This run uses the ASAP7 PDK with modified .lib files. The gates' delay, capacitance and power values were changed, so the results differ from those of the original ASAP7. The other PDK files (.lef, .gds, wire RC) are unchanged.

<file path="config.mk">
export PLATFORM = asap7
export DESIGN_NAME = mix_col_sched_flat
export DESIGN_NICKNAME = d
export VERILOG_FILES = /design/src/rtl/mix_col_sched_if.sv /design/src/rtl/mix_col_sched.sv /design/src/flat_wrapper.sv
export SDC_FILE = /design/constraint.sdc
export NUM_CORES = 1
export LEC_CHECK = 0
export ABC_AREA = 1
export BC_NLDM_LIB_FILES = /design/modified/asap7sc7p5t_AO_RVT_FF_nldm_211120.lib /design/modified/asap7sc7p5t_INVBUF_RVT_FF_nldm_220122.lib /design/modified/asap7sc7p5t_OA_RVT_FF_nldm_211120.lib /design/modified/asap7sc7p5t_SIMPLE_RVT_FF_nldm_211120.lib /design/modified/asap7sc7p5t_SEQ_RVT_FF_nldm_220123.lib
export BUFFER_PORTS_ARGS = -buffer_cell BUFx3_ASAP7_75t_R
export CAP_MARGIN = 30
export CORE_MARGIN = 2.5
export CORE_UTILIZATION = 51
export CORNER = BC
export DETAILED_ROUTE_END_ITERATION = 6
export GPL_TIMING_DRIVEN = 1
export PLACE_DENSITY = 0.79
export SETUP_SLACK_MARGIN = 10.0
export SYNTH_ARGS = -nofsm -noshare
export SYNTH_HDL_FRONTEND = slang
export SYNTH_SLANG_ARGS = --single-unit
</file>
<file path="constraint.sdc">
# times in ps, capacitances in fF
create_clock -name clk -period 330 [get_ports clk]
set_input_delay 66 -clock clk [delete_from_list [all_inputs] [get_ports clk]]
set_output_delay 66 -clock clk [all_outputs]
set_load 1 [all_outputs]
</file>
<file path="src/rtl/mix_col_sched_if.sv">
// Handshake bundle for mix_col_sched: input state channel, output state channel and busy status.
// Optional MIXCOL_INV_EN adds the in_inv transform select to the input channel.
interface mix_col_sched_if;
  localparam int unsigned STATE_W = 128;

  logic               in_valid;
  logic               in_ready;
  logic [STATE_W-1:0] state_in;
  logic               in_bypass;
`ifdef MIXCOL_INV_EN
  logic               in_inv;
`endif
  logic               out_valid;
  logic               out_ready;
  logic [STATE_W-1:0] state_out;
  logic               busy;

`ifdef MIXCOL_INV_EN
  modport master (output in_valid, state_in, in_bypass, in_inv, out_ready,
                  input  in_ready, out_valid, state_out, busy);
  modport slave  (input  in_valid, state_in, in_bypass, in_inv, out_ready,
                  output in_ready, out_valid, state_out, busy);
`else
  modport master (output in_valid, state_in, in_bypass, out_ready,
                  input  in_ready, out_valid, state_out, busy);
  modport slave  (input  in_valid, state_in, in_bypass, out_ready,
                  output in_ready, out_valid, state_out, busy);
`endif
endinterface

</file>
<file path="src/rtl/mix_col_sched.sv">
// Column-serial AES MixColumns: one shared column unit rewrites the state register in place.
// Define MIXCOL_INV_EN to add the per-transfer InvMixColumns select (in_inv).
module mix_col_sched (
  input  logic           clk,
  input  logic           rst,
  mix_col_sched_if.slave bus
);
  localparam int unsigned STATE_W = 128;
  localparam int unsigned COL_W   = 32;
  localparam int unsigned CNT_W   = 2;
  localparam int unsigned BASE_W  = 7;

  typedef enum logic [1:0] {
    S_IDLE = 2'd0,
    S_RUN  = 2'd1,
    S_DONE = 2'd2
  } state_e;

  state_e             state_q, state_d;
  logic [STATE_W-1:0] data_q, data_d;
  logic [CNT_W-1:0]   col_cnt_q, col_cnt_d;
  logic               in_ready_q, in_ready_d;
  logic               out_valid_q, out_valid_d;
  logic               busy_q, busy_d;
  logic [BASE_W-1:0]  col_base;
  logic [COL_W-1:0]   col_cur, col_mix;
  logic               inv_sel;

  function automatic logic [7:0] xt(input logic [7:0] b);
    return {b[6:0], 1'b0} ^ (b[7] ? 8'h1b : 8'h00);
  endfunction

  // One output byte: forward 2/3/1/1 or inverse e/b/d/9 over rotated inputs a,b,c,d.
  function automatic logic [7:0] mix_row(input logic [7:0] a, input logic [7:0] b,
                                         input logic [7:0] c, input logic [7:0] d,
                                         input logic inv);
    logic [7:0] a2, a4, a8, b2, b4, b8, c2, c4, c8, d2, d4, d8;
    a2 = xt(a); a4 = xt(a2); a8 = xt(a4);
    b2 = xt(b); b4 = xt(b2); b8 = xt(b4);
    c2 = xt(c); c4 = xt(c2); c8 = xt(c4);
    d2 = xt(d); d4 = xt(d2); d8 = xt(d4);
    if (inv)
      return (a8 ^ a4 ^ a2) ^ (b8 ^ b2 ^ b) ^ (c8 ^ c4 ^ c) ^ (d8 ^ d);
    return a2 ^ (b2 ^ b) ^ c ^ d;
  endfunction

  // Row bytes sit at [7:0], [31:24], [23:16], [15:8] for rows 0..3.
  function automatic logic [31:0] mix_col(input logic [31:0] col, input logic inv);
    logic [7:0] r0, r1, r2, r3;
    r0 = col[7:0];
    r1 = col[31:24];
    r2 = col[23:16];
    r3 = col[15:8];
    return {mix_row(r1, r2, r3, r0, inv), mix_row(r2, r3, r0, r1, inv),
            mix_row(r3, r0, r1, r2, inv), mix_row(r0, r1, r2, r3, inv)};
  endfunction

`ifdef MIXCOL_INV_EN
  logic inv_q, inv_d;

  always_comb begin
    inv_d = inv_q;
    if (state_q == S_IDLE && bus.in_valid)
      inv_d = bus.in_inv;
  end

  always_ff @(posedge clk) begin
    if (rst) inv_q <= 1'b0;
    else     inv_q <= inv_d;
  end

  assign inv_sel = inv_q;
`else
  assign inv_sel = 1'b0;
`endif

  assign col_base = {col_cnt_q, 5'd0};
  assign col_cur  = data_q[col_base +: COL_W];
  assign col_mix  = mix_col(col_cur, inv_sel);

  always_ff @(posedge clk) begin
    if (rst) begin
      state_q     <= S_IDLE;
      data_q      <= '0;
      col_cnt_q   <= '0;
      in_ready_q  <= 1'b1;
      out_valid_q <= 1'b0;
      busy_q      <= 1'b0;
    end else begin
      state_q     <= state_d;
      data_q      <= data_d;
      col_cnt_q   <= col_cnt_d;
      in_ready_q  <= in_ready_d;
      out_valid_q <= out_valid_d;
      busy_q      <= busy_d;
    end
  end

  always_comb begin
    state_d   = state_q;
    data_d    = data_q;
    col_cnt_d = col_cnt_q;
    unique case (state_q)
      S_IDLE: begin
        if (bus.in_valid) begin
          data_d    = bus.state_in;
          col_cnt_d = '0;
          state_d   = bus.in_bypass ? S_DONE : S_RUN;
        end
      end
      S_RUN: begin
        data_d[col_base +: COL_W] = col_mix;
        col_cnt_d = CNT_W'(col_cnt_q + 1'b1);
        if (col_cnt_q == 2'd3)
          state_d = S_DONE;
      end
      S_DONE: begin
        // Only a presented result can be consumed.
        if (out_valid_q && bus.out_ready)
          state_d = S_IDLE;
      end
      default: state_d = S_IDLE;
    endcase
  end

  // A bypass capture lands in DONE directly, so its valid is raised one cycle later.
  always_comb begin
    in_ready_d  = (state_d == S_IDLE);
    busy_d      = (state_d == S_RUN);
    out_valid_d = (state_d == S_DONE) && (state_q != S_IDLE);
  end

  assign bus.in_ready  = in_ready_q;
  assign bus.out_valid = out_valid_q;
  assign bus.busy      = busy_q;
  assign bus.state_out = data_q;
endmodule

</file>
<file path="src/flat_wrapper.sv">
// flat-port wrapper written by rule: the top's interface ports become plain ports
module mix_col_sched_flat 
  (clk, rst, bus_in_valid, bus_state_in, bus_in_bypass, bus_out_ready, bus_in_ready, bus_out_valid, bus_state_out, bus_busy);
  mix_col_sched_if bus_i ();
  input  logic clk;
  input  logic rst;
  input wire logic [$bits(bus_i.in_valid)-1:0] bus_in_valid;
  input wire logic [$bits(bus_i.state_in)-1:0] bus_state_in;
  input wire logic [$bits(bus_i.in_bypass)-1:0] bus_in_bypass;
  input wire logic [$bits(bus_i.out_ready)-1:0] bus_out_ready;
  output wire logic [$bits(bus_i.in_ready)-1:0] bus_in_ready;
  output wire logic [$bits(bus_i.out_valid)-1:0] bus_out_valid;
  output wire logic [$bits(bus_i.state_out)-1:0] bus_state_out;
  output wire logic [$bits(bus_i.busy)-1:0] bus_busy;
  assign bus_i.in_valid = bus_in_valid;
  assign bus_i.state_in = bus_state_in;
  assign bus_i.in_bypass = bus_in_bypass;
  assign bus_i.out_ready = bus_out_ready;
  assign bus_in_ready = bus_i.in_ready;
  assign bus_out_valid = bus_i.out_valid;
  assign bus_state_out = bus_i.state_out;
  assign bus_busy = bus_i.busy;
  mix_col_sched u_core (.clk(clk), .rst(rst), .bus(bus_i));
endmodule
</file>
<file path="asap7_excerpts/config.mk">
# Excerpt of asap7/config.mk
# The design's config.mk overrides what is set with ?=.
export DONT_USE_CELLS          = *x1p*_ASAP7* *xp*_ASAP7*
export DONT_USE_CELLS          += SDF* ICG*
export IO_PLACER_H             ?= M4
export IO_PLACER_V             ?= M5
export PLACE_DENSITY ?= 0.60
export MIN_ROUTING_LAYER       ?= M2
export MIN_CLK_ROUTING_LAYER   ?= M4
export MAX_ROUTING_LAYER       ?= M7
</file>
<file path="asap7_excerpts/tech.lef">
# Excerpt of asap7/lef/asap7_tech_1x_201209.lef
LAYER M2
  TYPE ROUTING ;
  DIRECTION HORIZONTAL ;
  WIDTH 0.018 ;
  PITCH 0.045 0.036 ;
END M2
LAYER M3
  TYPE ROUTING ;
  DIRECTION VERTICAL ;
  PITCH 0.036 ;
  WIDTH 0.018 ;
END M3
LAYER M4
  TYPE ROUTING ;
  DIRECTION HORIZONTAL ;
  PITCH 0.048 ;
  WIDTH 0.024 ;
END M4
LAYER M5
  TYPE ROUTING ;
  DIRECTION VERTICAL ;
  PITCH 0.048 ;
  WIDTH 0.024 ;
END M5
LAYER M6
  TYPE ROUTING ;
  DIRECTION HORIZONTAL ;
  PITCH 0.064 ;
  WIDTH 0.032 ;
END M6
LAYER M7
  TYPE ROUTING ;
  DIRECTION VERTICAL ;
  PITCH 0.064 ;
  WIDTH 0.032 ;
  TYPE ROUTING ;
  DIRECTION VERTICAL ;
END M7
# Excerpt of asap7/lef/asap7sc7p5t_28_R_1x_220121a.lef
SITE asap7sc7p5t
  CLASS CORE ;
  SIZE 0.054 BY 0.270 ;
END asap7sc7p5t
</file>
<file path="asap7_excerpts/setRC.tcl">
# Excerpt of asap7/setRC.tcl
# Resistance in kohm and capacitance in fF, per um of wire. Final timing uses extracted values instead.
set_layer_rc -layer M2 -resistance 4.62311E-02 -capacitance 1.84542E-01
set_layer_rc -layer M3 -resistance 3.63251E-02 -capacitance 1.53955E-01
set_layer_rc -layer M4 -resistance 2.03083E-02 -capacitance 1.89434E-01
set_layer_rc -layer M5 -resistance 1.93005E-02 -capacitance 1.71593E-01
set_layer_rc -layer M6 -resistance 1.18619E-02 -capacitance 1.76146E-01
set_layer_rc -layer M7 -resistance 1.25311E-02 -capacitance 1.47030E-01
set_wire_rc -signal -resistance 3.23151E-02 -capacitance 1.73323E-01
set_wire_rc -clock -resistance 5.13971E-02 -capacitance 1.44549E-01
</file>
<file path="asap7_excerpts/modified/cells.lib">
/* Modified .lib (not the original ASAP7 values) */
/* Excerpt of the modified library that the flow read. It holds, for a selection of cell families,
   the type with the most instances after synthesis (run 1). It also covers part of the worst setup
   path after synthesis (run 1). Some of that path's arcs have their delay table, with only the
   index points near the path's slews and loads. Further tables are examples, with their first few
   index points only. All files have the units and conditions of the first. Everything else is left
   out. */
/* /design/modified/asap7sc7p5t_AO_RVT_FF_nldm_211120.lib (modified) */
library (asap7sc7p5t_AO_RVT_FF_nldm_211120) {
  delay_model : table_lookup;
  capacitive_load_unit (1,ff);
  leakage_power_unit : "1pW";
  time_unit : "1ps";
  voltage_unit : "1V";
  nom_voltage : 0.77;
  lu_table_template (delay_template_7x7_x1) {
    variable_1 : input_net_transition;
    variable_2 : total_output_net_capacitance;
  }
  power_lut_template (power_template_7x7_x1) {
    variable_1 : input_transition_time;
    variable_2 : total_output_net_capacitance;
  }
  cell (AOI21x1_ASAP7_75t_R) {
    area : 0.11664;
    leakage_power () {
      value : 49.2835;
    }
    pin (Y) {
      direction : output;
      function : "(!A1 * !B) + (!A2 * !B)";
      timing () {
        related_pin : "A2";
        timing_sense : negative_unate;
        timing_type : combinational;
        cell_fall (delay_template_7x7_x1) {
          index_1 ("10, 20");
          index_2 ("0.36, 0.72");
          values ( \
            "7.55212, 8.59212", \
            "9.02558, 10.2387" \
          );
        }
      }
      internal_power () {
        related_pin : "B";
        when : "(!A1 * !A2)";
        rise_power (power_template_7x7_x1) {
          index_1 ("5, 10, 20");
          index_2 ("0.36, 0.72");
          values ( \
            "0.490448, 0.497669", \
            "0.482194, 0.4862", \
            "0.488604, 0.490037" \
          );
        }
      }
    }
    pin (A1) {
      direction : input;
      capacitance : 1.35137;
      rise_capacitance : 1.33338;
      fall_capacitance : 1.35137;
    }
    pin (A2) {
      direction : input;
      capacitance : 1.18785;
      rise_capacitance : 1.18684;
      fall_capacitance : 1.18785;
    }
    pin (B) {
      direction : input;
      capacitance : 1.35337;
      rise_capacitance : 1.35337;
      fall_capacitance : 1.35065;
    }
  }
}
/* /design/modified/asap7sc7p5t_INVBUF_RVT_FF_nldm_220122.lib (modified) */
library (asap7sc7p5t_INVBUF_RVT_FF_nldm_211120) {
  lu_table_template (delay_template_7x7_x1) {
    variable_1 : input_net_transition;
    variable_2 : total_output_net_capacitance;
  }
  cell (BUFx2_ASAP7_75t_R) {
    area : 0.0729;
    leakage_power () {
      value : 75.6714;
    }
    pin (Y) {
      direction : output;
      function : "A";
    }
    pin (A) {
      direction : input;
      capacitance : 0.594353;
      rise_capacitance : 0.594353;
      fall_capacitance : 0.594007;
    }
  }
  cell (BUFx6f_ASAP7_75t_R) {
    area : 0.1458;
    pin (Y) {
      direction : output;
      function : "A";
      timing () {
        related_pin : "A";
        timing_sense : positive_unate;
        timing_type : combinational;
        cell_fall (delay_template_7x7_x1) {
          index_1 ("10, 20, 40");
          index_2 ("2.88, 5.76, 11.52, 23.04");
          values ( \
            "14.167, 15.8831, 18.8097, 23.9529", \
            "17.427, 19.1698, 22.0427, 27.1831", \
            "22.106, 23.9454, 26.9516, 32.2028" \
          );
        }
      }
    }
    pin (A) {
      direction : input;
      capacitance : 1.37315;
      rise_capacitance : 1.37315;
      fall_capacitance : 1.36951;
    }
  }
  cell (INVx1_ASAP7_75t_R) {
    area : 0.04374;
    leakage_power () {
      value : 30.3331;
    }
    pin (Y) {
      direction : output;
      function : "!A";
      timing () {
        related_pin : "A";
        timing_sense : negative_unate;
        timing_type : combinational;
        cell_rise (delay_template_7x7_x1) {
          index_1 ("5, 10, 20");
          index_2 ("0.72, 1.44, 2.88");
          values ( \
            "7.36173, 10.1609, 15.6422", \
            "9.45669, 12.5445, 18.0011", \
            "12.4215, 16.5231, 22.9862" \
          );
        }
      }
    }
    pin (A) {
      direction : input;
      capacitance : 0.923017;
      rise_capacitance : 0.922965;
      fall_capacitance : 0.923017;
    }
  }
}
/* /design/modified/asap7sc7p5t_OA_RVT_FF_nldm_211120.lib (modified) */
library (asap7sc7p5t_OA_RVT_FF_nldm_211120) {
  lu_table_template (delay_template_7x7_x1) {
    variable_1 : input_net_transition;
    variable_2 : total_output_net_capacitance;
  }
  cell (OA21x2_ASAP7_75t_R) {
    area : 0.10206;
    leakage_power () {
      value : 99.4501;
    }
    pin (Y) {
      direction : output;
      function : "(A1 * B) + (A2 * B)";
      timing () {
        related_pin : "A1";
        timing_sense : positive_unate;
        timing_type : combinational;
        cell_rise (delay_template_7x7_x1) {
          index_1 ("5, 10");
          index_2 ("1.44, 2.88, 5.76");
          values ( \
            "27.4574, 31.8999, 39.5097", \
            "30.023, 34.4666, 42.0704" \
          );
        }
      }
    }
    pin (A1) {
      direction : input;
      capacitance : 0.680193;
      rise_capacitance : 0.671132;
      fall_capacitance : 0.680193;
    }
    pin (A2) {
      direction : input;
      capacitance : 0.713339;
      rise_capacitance : 0.713339;
      fall_capacitance : 0.713263;
    }
    pin (B) {
      direction : input;
      capacitance : 0.699953;
      rise_capacitance : 0.699953;
      fall_capacitance : 0.692177;
    }
  }
}
/* /design/modified/asap7sc7p5t_SIMPLE_RVT_FF_nldm_211120.lib (modified) */
library (asap7sc7p5t_SIMPLE_RVT_FF_nldm_250407) {
  lu_table_template (delay_template_7x7) {
    variable_1 : input_net_transition;
    variable_2 : total_output_net_capacitance;
  }
  power_lut_template (power_template_7x7) {
    variable_1 : input_transition_time;
    variable_2 : total_output_net_capacitance;
  }
  cell (AND3x1_ASAP7_75t_R) {
    area : 0.08748;
    cell_leakage_power : 38.6894;
    leakage_power () {
      value : 38.6894;
    }
    pin (Y) {
      direction : output;
      function : "(A * B * C)";
      timing () {
        related_pin : "A";
        timing_sense : positive_unate;
        timing_type : combinational;
        cell_rise (delay_template_7x7) {
          index_1 ("5, 10, 20");
          index_2 ("0.72, 1.44, 2.88");
          values ( \
            "25.0137, 29.079, 36.0209", \
            "27.0078, 31.0506, 37.9816", \
            "30.9607, 35.0247, 41.9776" \
          );
        }
      }
    }
    pin (A) {
      direction : input;
      capacitance : 0.718654;
      rise_capacitance : 0.717664;
      fall_capacitance : 0.718654;
    }
    pin (B) {
      direction : input;
      capacitance : 0.673692;
      rise_capacitance : 0.673692;
      fall_capacitance : 0.661404;
    }
    pin (C) {
      direction : input;
      capacitance : 0.709959;
      rise_capacitance : 0.709959;
      fall_capacitance : 0.696826;
    }
  }
  cell (NAND2x1_ASAP7_75t_R) {
    area : 0.08748;
    cell_leakage_power : 46.7346;
    leakage_power () {
      value : 46.7346;
    }
    pin (Y) {
      direction : output;
      function : "(!A) + (!B)";
      internal_power () {
        related_pin : "B";
        rise_power (power_template_7x7) {
          index_1 ("5, 10");
          index_2 ("0.72, 1.44");
          values ( \
            "0.442876, 0.484207", \
            "0.403929, 0.439788" \
          );
        }
      }
    }
    pin (A) {
      direction : input;
      capacitance : 1.59689;
      rise_capacitance : 1.59689;
      fall_capacitance : 1.54706;
    }
    pin (B) {
      direction : input;
      capacitance : 1.59921;
      rise_capacitance : 1.59683;
      fall_capacitance : 1.59921;
    }
  }
  cell (NAND2x2_ASAP7_75t_R) {
    area : 0.1458;
    pin (Y) {
      direction : output;
      function : "(!A) + (!B)";
      timing () {
        related_pin : "A";
        timing_sense : negative_unate;
        timing_type : combinational;
        cell_rise (delay_template_7x7) {
          index_1 ("10, 20");
          index_2 ("1.44, 2.88");
          values ( \
            "10.8444, 13.1991", \
            "14.1812, 16.9997" \
          );
        }
      }
    }
    pin (A) {
      direction : input;
      capacitance : 3.10665;
      rise_capacitance : 3.10665;
      fall_capacitance : 3.01356;
    }
    pin (B) {
      direction : input;
      capacitance : 3.2882;
      rise_capacitance : 3.28257;
      fall_capacitance : 3.2882;
    }
  }
  cell (NOR2x1_ASAP7_75t_R) {
    area : 0.08748;
    cell_leakage_power : 42.2031;
    leakage_power () {
      value : 42.2031;
    }
    pin (Y) {
      direction : output;
      function : "(!A * !B)";
      timing () {
        related_pin : "A";
        timing_sense : negative_unate;
        timing_type : combinational;
        cell_rise (delay_template_7x7) {
          index_1 ("5, 10");
          index_2 ("0.72, 1.44, 2.88");
          values ( \
            "10.5712, 13.5144, 19.2709", \
            "12.47, 15.5072, 21.2925" \
          );
        }
      }
    }
    pin (A) {
      direction : input;
      capacitance : 1.43806;
      rise_capacitance : 1.38963;
      fall_capacitance : 1.43806;
    }
    pin (B) {
      direction : input;
      capacitance : 1.45753;
      rise_capacitance : 1.45753;
      fall_capacitance : 1.45494;
    }
  }
  cell (OR2x2_ASAP7_75t_R) {
    area : 0.08748;
    cell_leakage_power : 102.527;
    leakage_power () {
      value : 102.527;
    }
    pin (Y) {
      direction : output;
      function : "(A) + (B)";
      timing () {
        related_pin : "B";
        timing_sense : positive_unate;
        timing_type : combinational;
        cell_fall (delay_template_7x7) {
          index_1 ("5, 10, 20");
          index_2 ("1.44, 2.88, 5.76");
          values ( \
            "17.523, 20.1661, 24.596", \
            "19.133, 21.7807, 26.2083", \
            "22.4045, 25.0374, 29.4751" \
          );
        }
      }
    }
    pin (A) {
      direction : input;
      capacitance : 0.585601;
      rise_capacitance : 0.572741;
      fall_capacitance : 0.585601;
    }
    pin (B) {
      direction : input;
      capacitance : 0.583483;
      rise_capacitance : 0.583483;
      fall_capacitance : 0.5829;
    }
  }
  cell (XOR2x2_ASAP7_75t_R) {
    area : 0.16038;
    cell_leakage_power : 75.7056;
    leakage_power () {
      value : 75.7056;
    }
    pin (Y) {
      direction : output;
      function : "(A * !B) + (!A * B)";
      timing () {
        related_pin : "A";
        timing_sense : non_unate;
        timing_type : combinational;
        cell_rise (delay_template_7x7) {
          index_1 ("10, 20");
          index_2 ("5.76, 11.52");
          values ( \
            "45.8508, 57.3622", \
            "49.5658, 61.0802" \
          );
        }
      }
    }
    pin (A) {
      direction : input;
      capacitance : 1.30453;
      rise_capacitance : 1.20352;
      fall_capacitance : 1.30453;
    }
    pin (B) {
      direction : input;
      capacitance : 1.41708;
      rise_capacitance : 1.41708;
      fall_capacitance : 1.40851;
    }
  }
}
/* /design/modified/asap7sc7p5t_SEQ_RVT_FF_nldm_220123.lib (modified) */
library (asap7sc7p5t_SEQ_RVT_FF_nldm_220123) {
  lu_table_template (delay_template_7x7) {
    variable_1 : input_net_transition;
    variable_2 : total_output_net_capacitance;
  }
  power_lut_template (passive_power_template_7x1) {
    variable_1 : input_transition_time;
  }
  cell (DFFHQNx1_ASAP7_75t_R) {
    area : 0.2916;
    leakage_power () {
      value : 105.489;
    }
    pin (QN) {
      direction : output;
      function : "IQN";
      timing () {
        related_pin : "CLK";
        timing_sense : non_unate;
        timing_type : rising_edge;
        cell_fall (delay_template_7x7) {
          index_1 ("5, 10");
          index_2 ("0.72, 1.44, 2.88");
          values ( \
            "46.7204, 51.8941, 60.27", \
            "48.9317, 54.1098, 62.4877" \
          );
        }
      }
    }
    pin (CLK) {
      direction : input;
      capacitance : 0.51157;
      rise_capacitance : 0.5071;
      fall_capacitance : 0.51157;
      internal_power () {
        when : "(!D * !QN)";
        fall_power (passive_power_template_7x1) {
          index_1 ("5, 10, 20");
          values ( \
            "1.11681, 1.10779, 1.09977" \
          );
        }
      }
    }
    pin (D) {
      direction : input;
      capacitance : 0.608923;
      rise_capacitance : 0.608923;
      fall_capacitance : 0.606871;
    }
    ff (IQN,IQNN) {
      clocked_on : "CLK";
      next_state : "!D";
    }
  }
}
</file>
Results with the modified .lib:
# Cells and area after synthesis (run 1), for the excerpt's cell types
[synth_cell_usage]
columns = ["cell_type", "count", "total_area_um2"]
rows = [
  ["AOI21x1", 248, 28.927],
  ["NAND2x1", 234, 20.470],
  ["INVx1", 150, 6.561],
  ["DFFHQNx1", 134, 39.074],
  ["OR2x2", 88, 7.698],
  ["BUFx2", 83, 6.051],
  ["XOR2x2", 59, 9.462],
  ["NOR2x1", 46, 4.024],
  ["OA21x2", 34, 3.470],
  ["AND3x1", 15, 1.312],
  ["BUFx6f", 8, 1.166],
  ["NAND2x2", 1, 0.146],
  ["other types (15)", 314, 34.977],
  ["total", 1414, 163.340],
]

# Worst setup path after synthesis (run 1), arc by arc
# OpenSTA, ideal clock, no wires.
[synth_launch]
path_kind = "register to register"
launch_clock_arrival_ps = 0.0
[synth_path_arcs]
columns = ["cell_type", "pins", "edge_in_out", "in_slew_ps", "output_load_fF", "cell_delay_ps", "out_arrival_ps"]
rows = [
  ["DFFHQNx1", "CLK to QN", "rise to fall", 0.0, 1.37, 49.2, 49.2],
  ["BUFx6f", "A to Y", "fall to fall", 24.5, 6.48, 20.6, 69.8],
  ["BUFx12f", "A to Y", "fall to fall", 10.0, 10.83, 16.3, 86.1],
  ["BUFx12f", "A to Y", "fall to fall", 9.6, 12.40, 16.6, 102.7],
  ["BUFx6f", "A to Y", "fall to fall", 10.4, 13.40, 19.8, 122.5],
  ["NAND2x2", "A to Y", "fall to rise", 15.7, 1.19, 12.3, 134.8],
  ["AOI21x1", "A2 to Y", "rise to fall", 15.7, 0.58, 9.1, 143.9],
  ["OR2x2", "B to Y", "fall to fall", 14.7, 4.74, 26.2, 170.0],
  ["XOR2x2", "A to Y", "fall to rise", 17.4, 7.81, 52.7, 222.7],
  ["XOR2x2", "B to Y", "rise to rise", 39.2, 3.19, 51.1, 273.8],
  ["NAND2x1", "B to Y", "rise to fall", 20.8, 2.67, 15.5, 289.3],
  ["AO21x1", "A1 to Y", "fall to fall", 20.5, 1.19, 25.0, 314.3],
  ["AOI21x1", "A2 to Y", "fall to rise", 12.0, 0.61, 10.9, 325.2],
]
[synth_path_end]
arrival_time_ps = 325.2
t_required_ps = 311.9
path_slack_ps = -13.4

Results with the modified .lib:
==> summary.md, run 1 <==
| Metric | Value |
|---|---|
| Nets | 1,922 |
| Worst-Skew Late Latency | around 70 ps |
| Synth top area cells | DFFHQNx1 (24%), AOI21x1 (18%), NAND2x1 (13%) |
| WHS Path Cells | 3 |
| DP Worst Slack | -28.7 ps |
| Lkg Pwr | 120 nW |
| First-pass GRT wire length | around 7.6 mm |
| Drc violations | 0 |
| Hold buffers post-CTS | 0 |
| Min-delay src | bus_state_in[54] |
| Die H | 22.9 um |
| I/O Buffers | around 260 |
| Hold EP | u_core.bus.state_out[54] |
| Layout area overhead | 29.8% |
| Post-DP HPWL | around 4.3 mm |
| CTS tree | done |
| R2r worst-path depth | 10 |
| DRT iter0 DRCs | ~190 |
| Worst r2r src | u_core.col_cnt_q[0] |
| Final core occ | 0.678 |
| Die Span X | 22.9 um |
| CP Data Arrival Time | 418 ps |
| Post-synthesis area per instance | roughly 0.12 um^2 |
| Synth area leader | DFFHQNx1 |
| Die area | roughly 520 um^2 |
| Inst Count DP | 1,874 |
| Number of nets with antenna violations after routing | 0 |
| Placer Congestion | just over 0.6 |
| PnR Total Power | approximately 4.3 mW |
| Starting Density | 0.522 |
| Final period util | 1.12 |
| Via density | approximately 7.4 |
| Synth cell types | 27 |
| Synth Register Bits | approximately 130 |
| Yosys top cell area share | 0.239 |
| Num CTS Buffers | 17 |
| Largest net degree at the start of global routing | 47 |
| Root Driver | BUFx4 |
| Post-synthesis sequential area ratio | 0.239 |
| Syn Inst Count | between 1,000 and 1,500 |
| Crit path kind | flip-flop to flip-flop |
| Vias in the first global route | 12,946 |
| Setup slack after layout | -39.7 ps |
| Global Route Usage Sum | 0.116 |
| RSZ-0062 raised after global routing | yes |
| Core Area | between 300 and 400 um^2 |
| Fin. max-slew vios | 0 |
| PD cells | approximately 20,000 nW/um^2 |
| H-tree lvl count | 4 |
| Rows | 65 |
| DR vias | 14,335 |
| Reg2Reg Setup Slack | -40 ps |
| FMAX | around 2700 MHz |
| Pre-antenna DRT Iters | 4 |
| Clock Skew | ~5.7 ps |
| Failing checks | negative setup slack |
| Bufs on Longest Clock Path | 2 |
| Sink Count | 134 |
| Routed wire length | between 5 and 6 mm |
| Worst Path Max Fanout | 16 |
| Setup violations, final | 128 |
| Peak VDD IR | about 7.3 mV |
| Relative slew slack | 0.545 |
| Layout Cells excl Fill | between 1,500 and 2,000 |
| FILL cells | between 1,500 and 2,000 |
| Share of layout cells above drive strength 1 | 0.421 |
| Mapped cell area | 163 um^2 |
| Total congestion overflow | 0 |
| Outcome | complete, but fails checks |
| Most frequent cells in the layout | BUFx3 (395), AOI21x1 (248), NAND2x1 (219) |
| Post-layout min period | about 370 ps |
| WHS | a little under 10 ps |
| Diodes inserted | 0 |
| Worst-margin pin slew | 146 ps |
| Most common cell after layout, fill and taps aside | BUFx3 |
| Warnings from Yosys | 1 |
| Max-cap violation count | 0 |
| Final count of hold timing violations | 0 |
| Clock slew seen by the registers of the worst setup and hold paths | ~14 ps |
| Hold crit path type | primary input to flip-flop |
| Syn Nets | around 1,500 |
| Worst R2R End | u_core.bus.state_out[9] |
| CP Data Required Time | about 380 ps |
| Ports | 264 |
| Crit path launch type | flip-flop |
| Worst setup EP type | flip-flop |
| DR WL/cell | around 2.7 um |
-- worst max path at each step --
stage,startpoint,end,slack [ps]
2_1_floorplan,u_core.col_cnt_q[0],u_core.bus.state_out[9],-7
3_3_place_gp,u_core.col_cnt_q[0],u_core.bus.state_out[100],-26
3_5_place_dp,u_core.col_cnt_q[0],u_core.bus.state_out[100],-29
4_1_cts,u_core.col_cnt_q[0],u_core.bus.state_out[41],-31
5_1_grt,u_core.col_cnt_q[0],u_core.bus.state_out[113],-45
6_report,u_core.col_cnt_q[0],u_core.bus.state_out[9],-40
-- logic make-up after synthesis --
family,after synthesis,synth area share
simple gates,448,0.252
compound gates,486,0.330
xor+xnor,78,0.0766
buf+inv,268,0.103
flops,134,0.239
-- state kept, by name, indices dropped and copies added, names as in the netlist --
name,flops
u_core.bus.in_ready,1
u_core.bus.state_out,128
u_core.bus.busy,1
u_core.state_q,1
u_core.bus.out_valid,1
u_core.col_cnt_q,2
-- where the power goes --
group          internal [mW]  switching [mW]  leakage (nW)  total (mW)
Sequential              1.06          0.0360          15.3        1.10
Combinational           1.09           0.862          99.1        1.95
Clock                  0.935           0.276          5.24        1.21
-- stage by stage --
step | area (um^2) | TNS (ps)
3_5_place_dp | 200 | -2261
2_1_floorplan | 165 | -207
6_report | 212 | -3524
4_1_cts | 208 | -2481
5_1_grt | 212 | -4239
3_3_place_gp | 200 | -1910
-- synthesized netlist by cell type (all sizes together) --
| cell type | n |
|---|---|
| OAI21 | 7 |
| AO21 | 139 |
| INV | 154 |
| NAND3 | 23 |
| XOR2 | 59 |
| OR3 | 33 |
| NAND2 | 235 |
| OR4 | 3 |
| XNOR2 | 19 |
| AOI21 | 248 |
| AND2 | 2 |
| AND3 | 15 |
| AOI22 | 58 |
| NOR2 | 49 |
| OA21 | 34 |
| DFFHQN | 134 |
| BUF | 114 |
| OR2 | 88 |
-- area by class of cell --
cell class              count  area [um^2]  share of cell area
multi-input cells        1012          110               0.517
clock inverters             5        0.335             0.00158
inverters                 154         7.01              0.0331
repair buffers            470         46.1               0.217
clock buffers              27         5.99              0.0283
well taps                 130         3.79              0.0179
flip-flops and latches    134         39.1               0.185
-- what timing repair did --
item	in CTS	in global routing
gates resized for setup	18	47
pin swaps	32	59
setup buffers	10	13
cloned	0	3
endpoints found under the setup margin	128	128
-- per-layer routing --
metal | part of all wire | GRT usage | wire, um | vias up
M1 | - | - | - | 5356
M2 | 0.34 | 0.255 | 1760 | 7630
M3 | 0.46 | 0.222 | 2390 | 1180
M4 | 0.16 | 0.0557 | 845 | 167
M5 | 0.045 | 0.0352 | 237 | 2
M6 | 0 | 0 | 0 | 0
M7 | 0 | 0 | 0 | -
-- worst max-delay path, cell delays in order, from the launching register on --
cell and delay, ps:
DFFHQNx3 80, BUFx4f 27, BUFx12f 22, OR2x2 22
AOI21x1 11, OR2x2 27, XOR2x2 50, XOR2x2 49
NAND2x1 17, AO21x1 28, AOI21x1 12
(Power assumes the default switching activity.)
==> run 2, diff against run 1 <==
--- a/config.mk
+++ b/config.mk
@@ -8,7 +8,6 @@
 export ABC_AREA = 1
 export BC_NLDM_LIB_FILES = /design/modified/asap7sc7p5t_AO_RVT_FF_nldm_211120.lib /design/modified/asap7sc7p5t_INVBUF_RVT_FF_nldm_220122.lib /design/modified/asap7sc7p5t_OA_RVT_FF_nldm_211120.lib /design/modified/asap7sc7p5t_SIMPLE_RVT_FF_nldm_211120.lib /design/modified/asap7sc7p5t_SEQ_RVT_FF_nldm_220123.lib
 export BUFFER_PORTS_ARGS = -buffer_cell BUFx3_ASAP7_75t_R
-export CAP_MARGIN = 30
 export CORE_MARGIN = 2.5
 export CORE_UTILIZATION = 51
 export CORNER = BC
@@ -16,6 +15,7 @@
 export GPL_TIMING_DRIVEN = 1
 export PLACE_DENSITY = 0.79
 export SETUP_SLACK_MARGIN = 10.0
+export SKIP_CTS_REPAIR_TIMING = 1
 export SYNTH_ARGS = -nofsm -noshare
 export SYNTH_HDL_FRONTEND = slang
 export SYNTH_SLANG_ARGS = --single-unit
Results with the modified .lib:
==> summary.md, run 2 (synthesis gave the netlist of run 1 again) <==
| Metric | Value |
|---|---|
| CP Data Arrival Time | ~420 ps |
| Post-layout min period | 372 ps |
| Worst path bufs/invs | 3 |
| CTS tree | done |
| GR peak layer | M2 |
| Diodes inserted | 0 |
| Global Route Usage Sum | 0.116 |
| Die Span X | around 23 um |
| Failing checks | negative setup slack |
| M4 GRT Util | 0.0554 |
| Lkg Pwr | ~120 nW |
| I/O Buffers | approximately 260 |
| Num CTS Buffers | 17 |
| Peak VDD IR | between 7 and 8 mV |
| Drc violations | 0 |
| Via density | approximately 7.4 |
| Rows | 65 |
| Clock slew seen by the registers of the worst setup and hold paths | 14 ps |
| Die H | around 23 um |
| Grt M3 use | 0.220 |
| Final period util | 1.13 |
| Clock Skew | around 5.3 ps |
| Placer Congestion | ~0.61 |
| CP Data Required Time | ~380 ps |
| DRT iter0 DRCs | between 200 and 300 |
| Max reg flops | about 130 |
| Post-DP HPWL | ~4.3 mm |
| Sink Count | 134 |
| Pre-antenna DRT Iters | 4 |
| Worst setup EP type | flip-flop |
| RSZ-0062 raised after global routing | yes |
| Number of nets with antenna violations after routing | 0 |
| Root Driver | BUFx4 |
| Max-cap violation count | 0 |
| Peak per-stage delay on the critical path | 82 ps |
| Setup slack after layout | -41.6 ps |
| Routed wire length | 5.21 mm |
| Ports | 264 |
| Most frequent cells in the layout | BUFx3 (408), AOI21x1 (248), NAND2x1 (219) |
| PnR Total Power | 4.26 mW |
| Outcome | complete, but fails checks |
| PD cells | 20,100 nW/um^2 |
| Setup violations, final | between 100 and 150 |
| CP cell instances | BUFx6f, BUFx12f, NAND2x2, AOI21x1, OR2x2, XOR2x2, BUFx3, NAND2x1, NAND2x1, NAND2x2, AO21x1, AOI21x1 |
| Routing usage on M2 | 0.254 |
| Worst Path Max Fanout | 9 |
| Comb power frac | 0.459 |
| Largest net degree at the start of global routing | 47 |
| Total congestion overflow | 0 |
| Relative slew slack | 0.555 |
| FMAX | around 2700 MHz |
| Layout area overhead | 29.6% |
| First-pass GRT wire length | roughly 7.6 mm |
| Crit-path leading delay family | simple AND/OR/NAND/NOR gates |
| Most common cell after layout, fill and taps aside | BUFx3 |
| Final count of hold timing violations | 0 |
| Vias in the first global route | between 10,000 and 15,000 |
| Worst-margin pin slew | between 100 and 150 ps |
| Psw | around 1.2 mW |
| Starting Density | 0.522 |
| Clock group share of total power | 0.284 |
| Crit path launch type | flip-flop |
| Internal power | between 3 and 4 mW |
| Fin. max-slew vios | 0 |
| H-tree lvl count | 4 |
| Core Area | ~310 um^2 |
| Bufs on Longest Clock Path | 2 |
| Final core occ | 0.677 |
| DR vias | 14,276 |
| DR WL/cell | 2.69 um |
| Sequential power share | 0.257 |
| Slowest CP cell | DFFHQNx3 |
| Hold crit path type | primary input to flip-flop |
| Nets | 1,926 |
| Worst-Skew Late Latency | approximately 70 ps |
| Die area | approximately 520 um^2 |
| Crit path kind | flip-flop to flip-flop |
| Share of layout cells above drive strength 1 | 0.422 |
| Sw frac | 0.277 |
==> run 2: power by group through the flow <==
stage | clock (mW) | combinational, mW | sequential [mW]
detailed placement | 0 | 1.85 | 1.12
finish | 1.21 | 1.95 | 1.10
global placement | 0 | 1.84 | 1.12
global route | 1.23 | 2.00 | 1.10
CTS | 1.21 | 1.85 | 1.10
floorplan | 0 | 1.36 | 1.12
==> run 2: layout make-up <==
| cell class | count | area (um^2) |
|---|---|---|
| inverters | 154 | 6.95 |
| repair buffers | 474 | 46.0 |
| fillers | 1594 | 101 |
| flip-flops and latches | 134 | 39.1 |
| multi-input cells | 1012 | 109 |
| clock inverters | 5 | 0.335 |
| clock buffers | 27 | 5.99 |
| well taps | 130 | 3.79 |
==> run 2: per-layer routing <==
layer  part of all wire  wire [um]  vias to the layer above
M1                    -          -                     5364
M2                 0.34       1760                     7601
M3                 0.45       2360                     1142
M4                 0.17        864                      167
M5                0.044        228                        2
M6                    0          0                        0
M7                    0          0                        -
==> run 2: path summary, 6_finish.rpt <==
check                             from                         to  slack [ps]  depth (start not counted)
max                u_core.col_cnt_q[0]   u_core.bus.state_out[68]         -42                         12
min                   bus_state_in[36]   u_core.bus.state_out[36]          11                          3
max reg2reg        u_core.col_cnt_q[0]   u_core.bus.state_out[68]         -42                         12
min reg2reg  u_core.bus.state_out[124]  u_core.bus.state_out[124]          72                          2
==> run 2: worst reg2reg max path: stages (launching register included) <==
cell,delay (ps)
DFFHQNx3,82
BUFx6f,27
BUFx12f,20
NAND2x2,13
AOI21x1,17
OR2x2,29
XOR2x2,54
BUFx3,22
NAND2x1,10
NAND2x1,21
NAND2x2,16
AO21x1,28
AOI21x1,12
==> run 2: per-stage QoR <==
stage          worst slack [ps]  cells  TNS, ps  instance area, um^2  hold WS (ps)
5_1_grt                   -43.5   1936    -4323                  212          8.43
3_5_place_dp              -28.7   1874    -2261                  200          70.9
3_3_place_gp              -26.2   1874    -1910                  200          70.9
4_1_cts                   -39.1   1906    -3226                  206          9.12
2_1_floorplan             -7.44   1414     -207                  165          67.0
6_report                  -41.6   1936    -3709                  212          10.7
==> run 3, diff against run 2 <==
--- a/config.mk
+++ b/config.mk
@@ -9,11 +9,12 @@
 export BC_NLDM_LIB_FILES = /design/modified/asap7sc7p5t_AO_RVT_FF_nldm_211120.lib /design/modified/asap7sc7p5t_INVBUF_RVT_FF_nldm_220122.lib /design/modified/asap7sc7p5t_OA_RVT_FF_nldm_211120.lib /design/modified/asap7sc7p5t_SIMPLE_RVT_FF_nldm_211120.lib /design/modified/asap7sc7p5t_SEQ_RVT_FF_nldm_220123.lib
 export BUFFER_PORTS_ARGS = -buffer_cell BUFx3_ASAP7_75t_R
 export CORE_MARGIN = 2.5
-export CORE_UTILIZATION = 51
+export CORE_UTILIZATION = 56
 export CORNER = BC
+export CTS_BUF_LIST = BUFx8_ASAP7_75t_R
 export DETAILED_ROUTE_END_ITERATION = 6
 export GPL_TIMING_DRIVEN = 1
-export PLACE_DENSITY = 0.79
+export PLACE_DENSITY = 0.82
 export SETUP_SLACK_MARGIN = 10.0
 export SKIP_CTS_REPAIR_TIMING = 1
 export SYNTH_ARGS = -nofsm -noshare
==> constraint.sdc (replaced) <==
# times in ps, capacitances in fF
create_clock -name clk -period 390 [get_ports clk]
set_input_delay 78 -clock clk [delete_from_list [all_inputs] [get_ports clk]]
set_output_delay 78 -clock clk [all_outputs]
set_load 1 [all_outputs]
Results with the modified .lib:
==> summary.md, run 3 (synthesis gave the netlist of run 1 again) <==
| Metric | Value |
|---|---|
| Outcome | finished clean |
| PD cells | about 15,000 nW/um^2 |
| Worst Path Max Fanout | 28 |
| Hold crit path type | primary input to flip-flop |
| Min-delay src | bus_state_in[102] |
| I/O Buffers | between 200 and 300 |
| Bufs on Longest Clock Path | 2 |
| Relative slew slack | 0.285 |
| DP Worst Slack | between 1 and 1.5 ps |
| Diodes inserted | 0 |
| DR vias | 13,580 |
| Num CTS Buffers | 17 |
| Via density | around 7.6 |
| Peak VDD IR | around 5.9 mV |
| Post-layout min period | approximately 390 ps |
| Drc violations | 0 |
| RSZ-0062 raised after global routing | yes |
| Worst r2r src | u_core.col_cnt_q[0] |
| Total congestion overflow | 0 |
| DRT iter0 DRCs | ~170 |
| Rows | 62 |
| Most common cell after layout, fill and taps aside | BUFx3 |
| Most frequent cells in the layout | BUFx3 (309), AOI21x1 (248), NAND2x1 (233) |
| R2r worst-path depth | 10 |
| M4 WL | about 800 um |
| Setup violations, final | 0 |
| Crit path launch type | flip-flop |
| Internal power | between 2 and 2.5 mW |
| Clock group share of total power | 0.205 |
| Vias in the first global route | approximately 12,000 |
| Root Driver | BUFx8 |
| Comb power frac | 0.485 |
| Starting Density | 0.574 |
| Setup slack after layout | ~4.4 ps |
| Die area | 487 um^2 |
| Worst-Skew Late Latency | 54 ps |
| Sequential power share | 0.310 |
| Pre-antenna DRT Iters | 4 |
| Final period util | 0.989 |
| Slowest CP cell | DFFHQNx3 |
| Lkg Pwr | about 98 nW |
| Layout area overhead | 17.9% |
| Global Route Usage Sum | 0.117 |
| Reg area | between 30 and 40 um^2 |
| CP cell instances | BUFx10, BUFx6f, OR2x2, AOI21x1, OR2x6, XOR2x2, XOR2x2, NAND2x1, AO21x1, AOI21x1 |
| Core Area | 285 um^2 |
| H-tree lvl count | 4 |
| Die Span X | ~22 um |
| Detail Route M3 WL | 2.15 mm |
| Ports | roughly 260 |
| Clock slew seen by the registers of the worst setup and hold paths | between 15 and 20 ps |
| First-pass GRT wire length | 7.07 mm |
| Crit path kind | flip-flop to flip-flop |
| WL M2 | about 1.7 mm |
| Worst R2R End | u_core.bus.state_out[97] |
| Sw frac | 0.320 |
| Max reg flops | 128 |
| Fin. max-slew vios | 0 |
| Max-cap violation count | 0 |
| CTS tree | done |
| CP Data Arrival Time | about 420 ps |
| FMAX | 2590 MHz |
| Largest net degree at the start of global routing | slightly below 70 |
| Psw | about 0.96 mW |
| Clock Skew | ~4.5 ps |
| Die H | between 20 and 25 um |
| Share of layout cells above drive strength 1 | 0.355 |
| PnR Total Power | just under 3 mW |
| Peak per-stage delay on the critical path | slightly below 80 ps |
| Hold EP | u_core.bus.state_out[102] |
| Number of nets with antenna violations after routing | 0 |
| Multi-input gate area | 108 um^2 |
| Nets | 1,787 |
| FILL cells | 1,519 |
| Worst setup EP type | flip-flop |
| Sink Count | roughly 130 |
| Routed wire length | 4.89 mm |
| CP Data Required Time | roughly 420 ps |
| Final count of hold timing violations | 0 |
| Worst-margin pin slew | 229 ps |
| Reg2Reg Setup Slack | 4 ps |
| Post-DP HPWL | roughly 4 mm |
| Placer Congestion | about 0.60 |
| WHS Path Cells | 3 |
| DR WL/cell | roughly 2.7 um |
## run 3: how the worst max path moves through the flow
stage                              from                         to  slack, ps  cells after the start
CTS                 u_core.col_cnt_q[0]    u_core.bus.state_out[9]         -3                     10
finish              u_core.col_cnt_q[0]   u_core.bus.state_out[97]          4                     10
floorplan           u_core.col_cnt_q[0]   u_core.bus.state_out[17]         47                     12
global route        u_core.col_cnt_q[0]    u_core.bus.state_out[9]          3                     10
global placement    u_core.col_cnt_q[0]  u_core.bus.state_out[120]          7                     11
detailed placement  u_core.col_cnt_q[0]  u_core.bus.state_out[120]          1                     11
## run 3: area by class of cell
type | count | share of cell area
clock inverter | 15 | 0.00530
timing repair buffer | 335 | 0.160
inverter | 154 | 0.0357
multi-input combinational | 1012 | 0.562
tap | 124 | 0.0188
clock buffer | 17 | 0.0154
sequential | 134 | 0.203
## run 3: layer usage
layer	up-vias	share of wire	track usage
M2	7230	0.34	0.262
M1	5086	-	-
M7	-	0	0
M3	1089	0.44	0.219
M4	169	0.16	0.0559
M5	6	0.051	0.0359
M6	0	0.00082	0
## run 3: critical path: cells and delay by family (launching register included)
family | cells | cell delay, ps
buf+inv | 2 | 58
xor+xnor | 2 | 84
flops | 1 | 79
compound gates | 3 | 61
simple gates | 3 | 69
## run 3: power by group through the flow
stage          sequential, mW  combinational [mW]  clock (mW)
5_1_grt                 0.927                1.48       0.625
2_1_floorplan           0.946                1.13           0
3_3_place_gp            0.950                1.38           0
3_5_place_dp            0.951                1.38           0
6_report                0.925                1.45       0.611
4_1_cts                 0.926                1.39       0.610
## run 3: stage by stage
stage / area [um^2] / setup TNS [ps] / instances / util / hold WS [ps]
2_1_floorplan: 163 / 0 / 1414 / - / 67.0
3_3_place_gp: 186 / 0 / 1739 / 0.653 / 70.1
3_5_place_dp: 186 / 0 / 1739 / 0.653 / 71.3
4_1_cts: 190 / -11.6 / 1771 / 0.667 / 36.2
5_1_grt: 193 / 0 / 1791 / 0.676 / 36.3
6_report: 193 / 0 / 1791 / 0.676 / 38.1
